### src/rtl/uart_tx_sched_pkg.sv
// Shared definitions for the UART transmit scheduler and its byte FIFO.
// Holds the UART clock/baud constants, the drain FSM state encoding and the
// arbiter grant encoding.
package uart_tx_sched_pkg;

  localparam int unsigned CLK_HZ   = 32'd50_000_000;
  localparam int unsigned BAUD     = 32'd115_200;
  localparam int unsigned BAUD_DIV = CLK_HZ / BAUD;

  // Drain FSM states: idle, order pulse cycle, waiting for transmitter idle.
  typedef enum logic [1:0] {
    D_IDLE  = 2'd0,
    D_ORDER = 2'd1,
    D_WAIT  = 2'd2
  } drain_state_e;

  // Port that won the most recent acceptance.
  typedef enum logic {
    CORE = 1'b0,
    DBG  = 1'b1
  } grant_e;

endpackage

### src/rtl/uart_tx_sched_if.sv
// Handshake bundle between the requesters, the scheduler and the UART
// transmitter.
//   core_valid/core_data/core_size/core_ready : core word request (1-4 bytes)
//   dbg_valid/dbg_data/dbg_ready              : debug byte request
//   tx_order/tx_data/tx_sendable              : transmitter order handshake
// slave  : the scheduler side (consumes requests, drives the transmitter).
// master : the environment side (requesters plus transmitter).
interface uart_tx_sched_if;
  logic        core_valid;
  logic [31:0] core_data;
  logic [1:0]  core_size;
  logic        core_ready;
  logic        dbg_valid;
  logic [7:0]  dbg_data;
  logic        dbg_ready;
  logic        tx_order;
  logic [7:0]  tx_data;
  logic        tx_sendable;

  modport slave (
    input  core_valid, core_data, core_size,
    input  dbg_valid, dbg_data,
    input  tx_sendable,
    output core_ready, dbg_ready,
    output tx_order, tx_data
  );

  modport master (
    output core_valid, core_data, core_size,
    output dbg_valid, dbg_data,
    output tx_sendable,
    input  core_ready, dbg_ready,
    input  tx_order, tx_data
  );
endinterface

### src/rtl/uart_byte_fifo.sv
// Byte FIFO with registered occupancy count and a first-word-fall-through
// head. Also usable on the receive side.
//   clk, rstn      : clock, synchronous active-low reset
//   push/push_data : write one byte (ignored while full)
//   pop            : drop the head byte (ignored while empty)
//   head           : oldest byte, valid while empty=0
//   full/empty     : decoded from the registered count
//   count          : bytes currently stored (0..DEPTH)
module uart_byte_fifo #(
  parameter int DEPTH  = 16,
  parameter int ADDR_W = 4
) (
  input  logic              clk,
  input  logic              rstn,
  input  logic              push,
  input  logic [7:0]        push_data,
  input  logic              pop,
  output logic [7:0]        head,
  output logic              full,
  output logic              empty,
  output logic [ADDR_W:0]   count
);

  localparam logic [ADDR_W:0] FULL_CNT = (ADDR_W+1)'(DEPTH);

  logic [7:0]        mem_r [DEPTH];
  logic [ADDR_W-1:0] wr_ptr_r;
  logic [ADDR_W-1:0] rd_ptr_r;
  logic [ADDR_W:0]   count_r;
  logic              do_push_s;
  logic              do_pop_s;

  // Full is taken from the registered count, so a pop in the same cycle
  // never frees room for a push.
  assign full      = (count_r == FULL_CNT);
  assign empty     = (count_r == {(ADDR_W+1){1'b0}});
  assign do_push_s = push & ~full;
  assign do_pop_s  = pop & ~empty;
  assign head      = mem_r[rd_ptr_r];
  assign count     = count_r;

  // Storage array; contents are meaningless while empty, so no reset.
  always_ff @(posedge clk) begin
    if (do_push_s) begin
      mem_r[wr_ptr_r] <= push_data;
    end
  end

  // Pointers wrap naturally because DEPTH is a power of two.
  always_ff @(posedge clk) begin
    if (!rstn) begin
      wr_ptr_r <= {ADDR_W{1'b0}};
      rd_ptr_r <= {ADDR_W{1'b0}};
    end else begin
      if (do_push_s) begin
        wr_ptr_r <= wr_ptr_r + ADDR_W'(1);
      end
      if (do_pop_s) begin
        rd_ptr_r <= rd_ptr_r + ADDR_W'(1);
      end
    end
  end

  // Occupancy: +1, -1, or unchanged when push and pop coincide.
  always_ff @(posedge clk) begin
    if (!rstn) begin
      count_r <= {(ADDR_W+1){1'b0}};
    end else begin
      case ({do_push_s, do_pop_s})
        2'b10:   count_r <= count_r + (ADDR_W+1)'(1);
        2'b01:   count_r <= count_r - (ADDR_W+1)'(1);
        default: count_r <= count_r;
      endcase
    end
  end

endmodule

### src/rtl/uart_tx_sched.sv
// Byte scheduler sharing one UART transmitter between the core output port
// (1-4 byte words) and a debug byte port. Accepted bytes are queued in a
// byte FIFO and drained one frame at a time through the transmitter's
// order/data/sendable handshake.
//   clk, rstn  : clock, synchronous active-low reset
//   bus        : request and transmitter handshakes (slave modport)
//   fifo_count : bytes currently queued
//   busy       : serializer active, bytes queued, or a frame being ordered
module uart_tx_sched
  import uart_tx_sched_pkg::*;
#(
  parameter int DEPTH  = 16,
  parameter int ADDR_W = 4
) (
  input  logic             clk,
  input  logic             rstn,
  uart_tx_sched_if.slave   bus,
  output logic [ADDR_W:0]  fifo_count,
  output logic             busy
);

  grant_e       last_grant_r;
  logic         ser_active_r;
  logic [31:0]  shift_r;
  logic [1:0]   rem_r;
  drain_state_e state_r;
  logic         tx_order_r;
  logic [7:0]   tx_data_r;

  logic         full_s;
  logic         empty_s;
  logic [7:0]   head_s;
  logic         ser_idle_s;
  logic         core_acc_s;
  logic         dbg_acc_s;
  logic         push_s;
  logic [7:0]   push_data_s;
  logic         pop_s;

  // Readies depend only on registered state and the other port's valid.
  // When both request, the port that did not win last time gets the slot.
  // Holding both readies low while the serializer runs keeps a core word
  // contiguous in the FIFO.
  assign ser_idle_s     = ~ser_active_r;
  assign bus.core_ready = ser_idle_s & ~full_s & (~bus.dbg_valid  | (last_grant_r == DBG));
  assign bus.dbg_ready  = ser_idle_s & ~full_s & (~bus.core_valid | (last_grant_r == CORE));
  assign core_acc_s     = bus.core_valid & bus.core_ready;
  assign dbg_acc_s      = bus.dbg_valid & bus.dbg_ready;

  // Pop the head the same cycle the order is registered.
  assign pop_s = (state_r == D_IDLE) & ~empty_s & bus.tx_sendable;

  assign bus.tx_order = tx_order_r;
  assign bus.tx_data  = tx_data_r;
  assign busy = ser_active_r | (fifo_count != {(ADDR_W+1){1'b0}}) | (state_r != D_IDLE);

  // FIFO write source: a debug accept and an active serializer are mutually
  // exclusive because debug is only accepted while the serializer is idle.
  always_comb begin
    push_s      = 1'b0;
    push_data_s = 8'd0;
    if (dbg_acc_s) begin
      push_s      = 1'b1;
      push_data_s = bus.dbg_data;
    end else if (ser_active_r && !full_s) begin
      push_s      = 1'b1;
      push_data_s = shift_r[7:0];
    end else begin
      push_s      = 1'b0;
      push_data_s = 8'd0;
    end
  end

  // Grant history and core word serializer; a full FIFO simply stalls it.
  always_ff @(posedge clk) begin
    if (!rstn) begin
      last_grant_r <= DBG;
      ser_active_r <= 1'b0;
      shift_r      <= 32'd0;
      rem_r        <= 2'd0;
    end else begin
      if (core_acc_s) begin
        last_grant_r <= CORE;
        ser_active_r <= 1'b1;
        shift_r      <= bus.core_data;
        rem_r        <= bus.core_size;
      end else if (dbg_acc_s) begin
        last_grant_r <= DBG;
      end else if (ser_active_r && !full_s) begin
        shift_r <= {8'd0, shift_r[31:8]};
        if (rem_r == 2'd0) begin
          ser_active_r <= 1'b0;
        end else begin
          rem_r <= rem_r - 2'd1;
        end
      end
    end
  end

  // Drain FSM: one order pulse per frame, then wait for the transmitter to
  // report idle again before the next order can be considered.
  always_ff @(posedge clk) begin
    if (!rstn) begin
      state_r    <= D_IDLE;
      tx_order_r <= 1'b0;
      tx_data_r  <= 8'd0;
    end else begin
      case (state_r)
        D_IDLE: begin
          if (pop_s) begin
            tx_data_r  <= head_s;
            tx_order_r <= 1'b1;
            state_r    <= D_ORDER;
          end else begin
            tx_order_r <= 1'b0;
          end
        end
        D_ORDER: begin
          tx_order_r <= 1'b0;
          state_r    <= D_WAIT;
        end
        D_WAIT: begin
          tx_order_r <= 1'b0;
          if (bus.tx_sendable) begin
            state_r <= D_IDLE;
          end
        end
        default: begin
          tx_order_r <= 1'b0;
          state_r    <= D_IDLE;
        end
      endcase
    end
  end

  uart_byte_fifo #(
    .DEPTH  (DEPTH),
    .ADDR_W (ADDR_W)
  ) u_fifo (
    .clk       (clk),
    .rstn      (rstn),
    .push      (push_s),
    .push_data (push_data_s),
    .pop       (pop_s),
    .head      (head_s),
    .full      (full_s),
    .empty     (empty_s),
    .count     (fifo_count)
  );

endmodule

### src/flat_wrapper.sv
// flat-port wrapper written by rule: the top's interface ports become plain ports
module uart_tx_sched_flat import uart_tx_sched_pkg::*;
#(
  parameter int DEPTH  = 16,
  parameter int ADDR_W = 4
)
  (clk, rstn, fifo_count, busy, bus_core_valid, bus_core_data, bus_core_size, bus_dbg_valid, bus_dbg_data, bus_tx_sendable, bus_core_ready, bus_dbg_ready, bus_tx_order, bus_tx_data);
  uart_tx_sched_if bus_i ();
  input  logic clk;
  input  logic rstn;
  output logic [ADDR_W:0] fifo_count;
  output logic busy;
  input wire logic [$bits(bus_i.core_valid)-1:0] bus_core_valid;
  input wire logic [$bits(bus_i.core_data)-1:0] bus_core_data;
  input wire logic [$bits(bus_i.core_size)-1:0] bus_core_size;
  input wire logic [$bits(bus_i.dbg_valid)-1:0] bus_dbg_valid;
  input wire logic [$bits(bus_i.dbg_data)-1:0] bus_dbg_data;
  input wire logic [$bits(bus_i.tx_sendable)-1:0] bus_tx_sendable;
  output wire logic [$bits(bus_i.core_ready)-1:0] bus_core_ready;
  output wire logic [$bits(bus_i.dbg_ready)-1:0] bus_dbg_ready;
  output wire logic [$bits(bus_i.tx_order)-1:0] bus_tx_order;
  output wire logic [$bits(bus_i.tx_data)-1:0] bus_tx_data;
  assign bus_i.core_valid = bus_core_valid;
  assign bus_i.core_data = bus_core_data;
  assign bus_i.core_size = bus_core_size;
  assign bus_i.dbg_valid = bus_dbg_valid;
  assign bus_i.dbg_data = bus_dbg_data;
  assign bus_i.tx_sendable = bus_tx_sendable;
  assign bus_core_ready = bus_i.core_ready;
  assign bus_dbg_ready = bus_i.dbg_ready;
  assign bus_tx_order = bus_i.tx_order;
  assign bus_tx_data = bus_i.tx_data;
  uart_tx_sched #(.DEPTH(DEPTH), .ADDR_W(ADDR_W)) u_core (.clk(clk), .rstn(rstn), .bus(bus_i), .fifo_count(fifo_count), .busy(busy));
endmodule
### config.mk
export PLATFORM = asap7
export DESIGN_NAME = uart_tx_sched_flat
export DESIGN_NICKNAME = d
export VERILOG_FILES = /design/src/rtl/uart_tx_sched_pkg.sv /design/src/rtl/uart_tx_sched_if.sv /design/src/rtl/uart_byte_fifo.sv /design/src/rtl/uart_tx_sched.sv /design/src/flat_wrapper.sv
export SDC_FILE = /design/constraint.sdc
export NUM_CORES = 1
export LEC_CHECK = 0
export BUFFER_PORTS_ARGS = -buffer_cell BUFx3_ASAP7_75t_R
export CORE_ASPECT_RATIO = 2
export CORE_MARGIN = 1
export CORE_UTILIZATION = 50
export CORNER = TC
export DETAILED_ROUTE_END_ITERATION = 8
export PLACE_DENSITY = 0.67
export SYNTH_ARGS = -nofsm -noshare
export SYNTH_HDL_FRONTEND = slang
export SYNTH_HIERARCHICAL = 1
export SYNTH_MINIMUM_KEEP_SIZE = 0
export SYNTH_SLANG_ARGS = --single-unit
export TNS_END_PERCENT = 20
### constraint.sdc
# times in ps, capacitances in fF
create_clock -name clk -period 600 [get_ports clk]
set_input_delay 60 -clock clk [delete_from_list [all_inputs] [get_ports clk]]
set_output_delay 60 -clock clk [all_outputs]
set_load 0.5 [all_outputs]
==> results.json, run 1 <==
{
  "status": "finished, final reports clean",
  "drc": 0,
  "p_leak_nw": 131,
  "core.rowCount": 85,
  "fmax_mhz": 1850,
  "clock_latency_ps": 82,
  "via_per_inst": 6.97,
  "synth_top_area_share_pct": 41.6,
  "final_common_cell": "DFFHQNx1",
  "report.final.hold_viol_count": 0,
  "grt_pass1_vias": 8189,
  "avgSynthCellArea_sq_um": 0.129,
  "syn_area_sq_um": 134,
  "drt-pass1-iter-count": 4,
  "pre_cts_slack_ps": 68.3,
  "fin_crit_sh_pct": 89.9,
  "grt_overflow": 0,
  "cts_tree": "done",
  "powerDensity_nw_per_um2": 9750,
  "wire_per_inst_um": 2.14,
  "max-slew-margin-rel_pct": 18.9,
  "io_pins": 64,
  "rsz0062_at_grt": "false",
  "yosysTopAreaCell": "DFFHQNx1",
  "clk_pin_slew_ps": 14,
  "p_int_uw": 983,
  "ys_seq_area_share_pct": 41.6,
  "synth_comb_area_leader": "compound AO/OA/AOI/OAI gates",
  "fin_ws_ps": 60.7,
  "fillers": 1395,
  "synthXorXnorAreaFrac_pct": 0.596,
  "synth_adder_area_share_pct": 0.304,
  "clk_path_buf_depth": 2,
  "maxCapViolCount": 0,
  "cts_resized": 0,
  "hpwlAfterDp_mm": 1.85,
  "dr_total_vias": 8605,
  "post-cts-setup-buffers": 0,
  "instances_no_fill": 1234,
  "clock-sinks": 192,
  "dieWidth_um": 13.6,
  "die_area_sq_um": 342,
  "crit_type": "reg2reg",
  "core-area_sq_um": 265,
  "ys_types": 39,
  "ys_ff_latch": 192,
  "wirelength_mm": 2.64,
  "grt_pass1_wl_mm": 4.16,
  "yosysWarnings": 34,
  "peakVddDrop_mv": 2.67,
  "place_congestion": 0.541,
  "grt_use_total_pct": 9.72,
  "cp.arrival_ps": 606,
  "grt_max_degree": 50,
  "design_area_sq_um": 146,
  "start_kind": "register",
  "min_period_ps": 539,
  "port_buffers": 63,
  "placed_cells": 1199,
  "final_util_pct": 55.0,
  "diodes": 0,
  "ctsHoldBuffers": 3,
  "layout.nets": 1100,
  "swShare_pct": 30.9,
  "start_util_pct": 50.7,
  "tns_ps": 0,
  "placed_area_sq_um": 138,
  "syn-num-nets": 1091,
  "ys_top_cells_by_area": "DFFHQNx1, AO21x1, NOR2x1",
  "htree_num_levels": 4,
  "critical_path_required_ps": 666,
  "p_switching_uw": 440,
  "hold_path.class": "in2reg",
  "holdWs_ps": 4.48,
  "pwr-share-clk_pct": 27.2,
  "p_total_mw": 1.42,
  "ant_nets": 0,
  "syn-instance-count": 1042,
  "die_h_um": 25.2,
  "synthSimpleGateAreaFrac_pct": 23.4,
  "cts_root_buffer": "BUFx8",
  "drtIter0Drc": 135,
  "synthArstFlopShare_pct": 0,
  "final_cell_mix": "DFFHQNx1, INVx1, AO21x1, NOR2x1, NAND2x1",
  "end_kind": "register",
  "drive_gt1_share_pct": 28.9,
  "crit_fanout": 11,
  "numCtsBuffers": 17,
  "pwr-share-comb_pct": 32.3,
  "worst_slew_pin_slew_ps": 260,
  "seq_power_share_pct": 40.5,
  "synth_ff_type": "DFFHQNx1",
  "final_max_slew_viol_count": 0,
  "synth_compound_area_share_pct": 24.5,
  "finClkSkew_ps": 8.23,
  "syn2layout_area_growth_pct": 8.51,
  "setup_viol": 0
}
==> metal layers <==
metal  vias to the layer above  track usage, %  routed length (um)
M2                        4714            18.4                 918
M1                        3498               -                   -
M4                          42            2.64                 157
M6                           0               0                   0
M7                           -               0                   0
M5                           0            3.12                  68
M3                         351            22.5                1500
==> cells in the mapped netlist, types with 2 or more instances <==
master,instances
AND4x1,7
AOI21x1,12
OA222x2,24
BUFx3,26
AO21x2,11
FAx1,2
NAND2x1,107
AND3x1,22
AND5x2,2
INVx2,2
OR2x2,20
BUFx4f,5
XNOR2x2,4
AND2x2,11
OR3x1,31
AO32x1,10
OR4x1,4
AND2x4,3
OAI21x1,26
OA21x2,30
NOR2x2,18
DFFHQNx1,192
AOI211x1,3
AO21x1,110
NOR2x1,109
OA211x2,68
INVx1,120
BUFx2,46
BUFx6f,7
==> power groups by stage <==
| stage | sequential, mW | clock (mW) | combinational [mW] |
|---|---|---|---|
| after global routing | 0.581 | 0.400 | 0.482 |
| final | 0.577 | 0.387 | 0.460 |
| after detailed placement | 0.588 | 0 | 0.460 |
| after global placement | 0.588 | 0 | 0.458 |
| after floorplan | 0.568 | 0 | 0.415 |
| after CTS | 0.577 | 0.390 | 0.462 |
==> critical path, stage by stage (launching register included) <==
cell	delay, ps
DFFHQNx1	86
INVx4	24
AND2x2	37
INVx1	21
OA211x2	45
AO21x1	48
AOI21x1	33
FAx1	35
INVx1	24
FAx1	50
NAND2x1	18
OA221x2	35
AO31x2	21
XNOR2x2	28
AND2x2	19
==> area by class of cell <==
class | count | area [sq um] | area share, %
Multi-Input combinational cell | 642 | 65.5 | 44.9
Clock inverter | 9 | 1.06 | 0.729
Clock buffer | 23 | 6.24 | 4.28
Tap cell | 170 | 4.96 | 3.40
Timing Repair Buffer | 75 | 6.63 | 4.55
Inverter | 123 | 5.47 | 3.75
Sequential cell | 192 | 56.0 | 38.4
==> sequential cells by signal, summed over array words and instances (netlist names), named ones only <==
signal / flops
u_core/u_fifo/mem_r: 128
u_core/shift_r: 32
u_core/bus.tx_data: 8
u_core/u_fifo/count: 5
u_core/u_fifo/rd_ptr_r: 4
u_core/u_fifo/wr_ptr_r: 4
u_core/rem_r: 2
u_core/state_r: 2
u_core/bus.tx_order: 1
u_core/last_grant_r: 1
u_core/ser_active_r: 1
==> worst paths after layout <==
kind | startpoint | cells after the start | slack [ps] | endpoint
hold reg to reg | u_core/u_fifo/mem_r[5][6] | 1 | 52 | u_core/u_fifo/mem_r[5][6]
hold / removal | bus_core_data[26] | 3 | 4 | u_core/shift_r[26]
setup reg to reg | u_core/u_fifo/count[4] | 14 | 61 | u_core/u_fifo/count[3]
setup / recovery | u_core/u_fifo/count[4] | 14 | 61 | u_core/u_fifo/count[3]
==> logic make-up (layout without fill, tap and decap cells) <==
kind of cell / after synthesis / after routing
fa+ha+maj: 2 / 2
compound gates: 298 / 298
flops: 192 / 192
simple gates: 337 / 337
xor+xnor: 5 / 5
buf+inv: 208 / 230
No activity file was read; power rests on OpenSTA's default activity.
==> inputs of run 2 (changes only) <==
Settings changed: CORE_UTILIZATION 50 to 60, CTS_CLUSTER_SIZE set to 20, PLACE_DENSITY 0.67 to 0.78.
==> run 2 against run 1 <==
Maximum frequency down 2.0%. Clock-buffer cell count up 5. Total power up 0.42%. Setup slack worse by 11 ps. Clock power up 3%. Design area down 0.12%.
==> results.json, run 2 (synthesis gave the netlist of run 1 again) <==
{
  "status": "finished, final reports clean",
  "grt_max_degree": 54,
  "layout.nets": 1104,
  "min_period_ps": 550,
  "critical_path_required_ps": 673,
  "clk_pin_slew_ps": 17,
  "numCtsBuffers": 17,
  "crit_path_start": "u_core/u_fifo/count[4]",
  "seq_area_sq_um": 56.0,
  "ant_nets": 0,
  "finClkSkew_ps": 6.39,
  "final_common_cell": "DFFHQNx1",
  "top_register": "u_core/u_fifo/mem_r",
  "placed_cells": 1182,
  "syn2layout_area_growth_pct": 8.38,
  "drc": 0,
  "rsz0062_at_grt": "false",
  "place_congestion": 0.597,
  "htree_num_levels": 4,
  "instances_no_fill": 1224,
  "grt_pass1_vias": 8031,
  "r2r_cells": 14,
  "clk_path_buf_depth": 2,
  "powerDensity_nw_per_um2": 9810,
  "cpPeakStageDelay_ps": 85,
  "core.rowCount": 78,
  "p_leak_nw": 131,
  "setup_viol": 0,
  "peakVddDrop_mv": 6.18,
  "multiInputGateArea_sq_um": 65.5,
  "wirelength_mm": 2.52,
  "fin_ws_ps": 49.5,
  "dr_total_vias": 8946,
  "largest_register_ffs": 128,
  "m2_length_um": 978,
  "worst-path-buf-inv": 3,
  "tns_ps": 0,
  "fillers": 1124,
  "routed-wl-m3_mm": 1.27,
  "drt-pass1-iter-count": 4,
  "worst_slew_pin_slew_ps": 274,
  "hpwlAfterDp_mm": 1.69,
  "rr_startpoint": "u_core/u_fifo/count[4]",
  "clock_latency_ps": 88,
  "final_cell_mix": "DFFHQNx1, INVx1, AO21x1, NOR2x1, NAND2x1",
  "grt_use_total_pct": 10.5,
  "cp.depth": 14,
  "grt_pass1_wl_mm": 3.97,
  "via_per_inst": 7.31,
  "cts_root_buffer": "BUFx4",
  "maxCapViolCount": 0,
  "fmax_mhz": 1820,
  "end_kind": "register",
  "slowest_stage": "DFFHQNx1",
  "drive_gt1_share_pct": 29.2,
  "io_pins": 64,
  "cts_tree": "done",
  "holdWs_ps": 9.01,
  "post-cts-setup-buffers": 0,
  "diodes": 0,
  "crit_chain": "AND5x2 > OR3x1 > INVx2 > INVx1 > OR2x2 > AOI21x1 > FAx1 > INVx1 > FAx1 > NAND2x1 > OA221x2 > AO31x2 > XNOR2x2 > AND2x2",
  "max-slew-margin-rel_pct": 14.4,
  "final_max_slew_viol_count": 0,
  "grt_overflow": 0,
  "dieWidth_um": 12.6,
  "clock-sinks": 192,
  "holdPathStages": 4,
  "pre_cts_slack_ps": 56.2,
  "core-area_sq_um": 222,
  "cpLargestDelayFamily": "simple AND/OR/NAND/NOR gates",
  "start_util_pct": 60.6,
  "hp-start": "bus_core_data[12]",
  "start_kind": "register",
  "drtIter0Drc": 216,
  "crit_fanout": 13,
  "die_h_um": 23.2,
  "fin_crit_sh_pct": 91.7,
  "hold_path.class": "in2reg",
  "m4_length_um": 181,
  "crit_type": "reg2reg",
  "cp.arrival_ps": 624,
  "report.final.hold_viol_count": 0,
  "wire_per_inst_um": 2.05,
  "p_total_mw": 1.43,
  "die_area_sq_um": 292,
  "port_buffers": 63
}
## run 2: routing by layer
layer / up-vias / global-route usage, %
M6: 0 / 0
M4: 74 / 2.33
M5: 2 / 3.59
M3: 452 / 21.4
M2: 4913 / 23.8
M7: - / 0
M1: 3505 / -
## run 2: path summary, 6_finish.rpt
path / end / slack [ps]
setup / recovery: u_core/u_fifo/count[3] / 50
hold / removal: u_core/shift_r[12] / 9
setup reg to reg: u_core/u_fifo/count[3] / 50
hold reg to reg: u_core/u_fifo/mem_r[5][2] / 52
## run 2: layout make-up
type	instances	share of cell area (%)
Multi-Input combinational cell	642	45.0
Timing Repair Buffer	79	4.68
Inverter	123	3.75
Tap cell	156	3.12
Sequential cell	192	38.4
Clock buffer	28	4.79
Clock inverter	4	0.250
## run 2: stage by stage
stage          utilization [%]  instance area [sq um]
2_1_floorplan                -                    134
3_3_place_gp              62.1                    138
3_5_place_dp              62.1                    138
4_1_cts                   65.7                    146
5_1_grt                   65.7                    146
6_report                  65.7                    146
## run 2: repair_timing
item,in CTS,in global routing
gates resized for setup,0,0
hold buffers,10,0
hold endpoints to repair,10,0
## run 2: worst register-to-register path, stage by stage (launching register included)
cell      delay [ps]
DFFHQNx1          85
AND5x2            52
OR3x1             52
INVx2             41
INVx1             31
OR2x2             32
AOI21x1           19
FAx1              35
INVx1             22
FAx1              47
NAND2x1           18
OA221x2           35
AO31x2            22
XNOR2x2           28
AND2x2            19
## run 2: report_power, final
group / total, mW / switching, mW / leakage, nW / internal [mW]
combinational: 0.461 / 0.217 / 77.7 / 0.244
sequential: 0.571 / 0.0623 / 42.3 / 0.509
clock: 0.397 / 0.143 / 11.2 / 0.253
total: 1.43 / 0.423 / 131 / 1.01
==> inputs of run 3 (changes only) <==
Settings changed: ABC_AREA set to 1, CTS_BUF_LIST set to BUFx8_ASAP7_75t_R, PLACE_DENSITY 0.78 to 0.77, SLEW_MARGIN set to 30.
==> run 3 against run 2 <==
Wire length rose by 21%. Cell count is 21% higher. Synthesized area increased by 15%. Sequential power is 4.2% lower. Via count is 12% higher. Non-clock buffer count rose by 4. First-iteration DRC count is 56% lower. Largest power group is now combinational logic.
==> results.json, run 3 <==
{
  "ant_nets": 0,
  "swShare_pct": 39.5,
  "drive_gt1_share_pct": 17.0,
  "wire_per_inst_um": 2.06,
  "final_common_cell": "INVx1",
  "grt_max_degree": 67,
  "clk_path_buf_depth": 2,
  "ys_types": 35,
  "die_h_um": 24.7,
  "seq_power_share_pct": 37.5,
  "wirelength_mm": 3.04,
  "crit_fanout": 9,
  "ys_top_cells_by_area": "DFFHQNx1, AOI21x1, OAI21x1",
  "powerDensity_nw_per_um2": 8870,
  "die_area_sq_um": 331,
  "tns_ps": 0,
  "cts_resized": 0,
  "place_congestion": 0.568,
  "yosysWarnings": 34,
  "htree_num_levels": 4,
  "peakVddDrop_mv": 3.72,
  "holdPathStages": 3,
  "cts_root_buffer": "BUFx8",
  "r2r-end": "u_core/u_fifo/count[3]",
  "port_buffers": 63,
  "numCtsBuffers": 17,
  "fin_crit_sh_pct": 94.5,
  "synthArstFlopShare_pct": 0,
  "avgSynthCellArea_sq_um": 0.122,
  "critical_path_required_ps": 650,
  "post-cts-setup-buffers": 0,
  "start_util_pct": 61.1,
  "max-slew-margin-rel_pct": 32.7,
  "clk_pin_slew_ps": 20,
  "report.final.hold_viol_count": 0,
  "pwr-share-comb_pct": 44.5,
  "core.rowCount": 83,
  "synth_ff_type": "DFFHQNx1",
  "syn-num-nets": 1323,
  "yosys-top-cells-count": "INVx1, DFFHQNx1, NOR2x1, AO21x1, AOI21x1",
  "grt_pass1_vias": 9858,
  "ys_ff_latch": 192,
  "reg2reg_slack_ps": 33,
  "ys_seq_area_share_pct": 36.1,
  "p_int_uw": 883,
  "pwr-share-clk_pct": 18.0,
  "hpwlAfterDp_mm": 2.22,
  "crit_path_start": "u_core/u_fifo/count[0]",
  "cp.arrival_ps": 617,
  "yosysTopAreaCell": "DFFHQNx1",
  "fmax_mhz": 1760,
  "instances_no_fill": 1475,
  "synth.most_common_cell": "INVx1",
  "grt_pass1_wl_mm": 4.89,
  "worst_slew_pin_slew_ps": 215,
  "r2r_cells": 19,
  "synth_top_area_share_pct": 36.1,
  "p_total_mw": 1.46,
  "syn2layout_area_growth_pct": 6.05,
  "largest_register_ffs": 128,
  "via_per_inst": 6.81,
  "hold_end": "u_core/shift_r[23]",
  "drc": 0,
  "drtIter0Drc": 95,
  "io_pins": 64,
  "p_switching_uw": 577,
  "min_period_ps": 567,
  "core-area_sq_um": 254,
  "final_cell_mix": "INVx1, DFFHQNx1, NOR2x1, AOI21x1, AO21x1",
  "syn_area_sq_um": 155,
  "clock_latency_ps": 66,
  "maxCapViolCount": 0,
  "grt_use_total_pct": 11.6,
  "dr_total_vias": 10100,
  "ctsHoldBuffers": 0,
  "syn-instance-count": 1274,
  "p_leak_nw": 146,
  "diodes": 0,
  "finClkSkew_ps": 5.79,
  "final_max_slew_viol_count": 0,
  "crit_type": "reg2reg",
  "top_register": "u_core/u_fifo/mem_r",
  "hold_path.class": "in2reg",
  "rsz0062_at_grt": "false",
  "dieWidth_um": 13.4,
  "status": "finished, final reports clean",
  "end_kind": "register",
  "drt-pass1-iter-count": 3,
  "cts_tree": "done",
  "rr_startpoint": "u_core/u_fifo/count[0]",
  "hp-start": "bus_core_data[23]",
  "layout.nets": 1346,
  "placed_cells": 1444,
  "clock-sinks": 192,
  "grt_overflow": 0,
  "start_kind": "register",
  "setup_viol": 0
}
[run 3: kinds of logic (layout without fill, tap and decap cells)]
kind of cell | after synthesis | count (layout) | synth area share [%]
adder cells (fa/ha/maj) | 2 | 2 | 0.263
AO/OA/AOI/OAI | 452 | 452 | 31.3
AND/OR/NAND/NOR | 327 | 327 | 21.1
XOR/XNOR | 3 | 3 | 0.310
flip-flops | 192 | 192 | 36.1
buffers and inverters | 298 | 333 | 11.0
[run 3: cell type report]
| cell class | instances | area [sq um] |
|---|---|---|
| sequential | 192 | 56.0 |
| timing repair buffer | 83 | 7.32 |
| fill | 1442 | 89.6 |
| inverter | 219 | 9.77 |
| clock buffer | 22 | 3.85 |
| tap | 166 | 4.84 |
| clock inverter | 9 | 0.685 |
| multi-input combinational | 784 | 82.1 |
[run 3: critical path: stages, from the launching register on]
cell	delay, ps
DFFHQNx1	71
AND2x2	33
NAND2x1	21
NOR2x1	34
NOR2x2	23
OA21x2	32
NAND2x2	24
NAND2x1	18
INVx1	16
AOI21x1	18
INVx1	25
NAND2x1	23
INVx1	28
FAx1	41
INVx1	27
FAx1	29
XOR2x2	32
AND3x1	27
NOR2x1	14
AOI21x1	12
[run 3: through the flow]
step	util, %	instance area, sq um	setup slack, ps	hold slack [ps]
after floorplan	-	155	7.83	54.3
after global placement	63.0	160	43.5	61.5
after detailed placement	63.0	160	33.9	62.2
after CTS	64.7	165	30.8	12.0
after global routing	64.7	165	8.16	10.1
final	64.7	165	32.8	14.2
[run 3: power by group through the flow]
| stage | sequential [mW] | clock [mW] | combinational [mW] |
|---|---|---|---|
| after floorplan | 0.560 | 0 | 0.571 |
| after global placement | 0.561 | 0 | 0.645 |
| after detailed placement | 0.562 | 0 | 0.648 |
| after CTS | 0.548 | 0.265 | 0.651 |
| after global routing | 0.551 | 0.275 | 0.681 |
| final | 0.547 | 0.263 | 0.649 |
[run 3: layer usage]
metal	global-route usage, %	wire, um	vias up
M1	-	-	4107
M2	21.9	991	5557
M3	28.6	1830	358
M4	2.77	186	30
M5	2.08	36	0
M6	0	0	0
M7	0	0	-
[run 3: how the worst max path moves through the flow]
stage                                   endpoint  slack [ps]  cells past startpoint
final                     u_core/u_fifo/count[3]          33                     19
after global routing      u_core/u_fifo/count[3]           8                     19
after CTS                 u_core/u_fifo/count[3]          31                     19
after detailed placement  u_core/u_fifo/count[3]          34                     19
after global placement    u_core/u_fifo/count[3]          44                     19
after floorplan           u_core/u_fifo/count[3]           8                     19
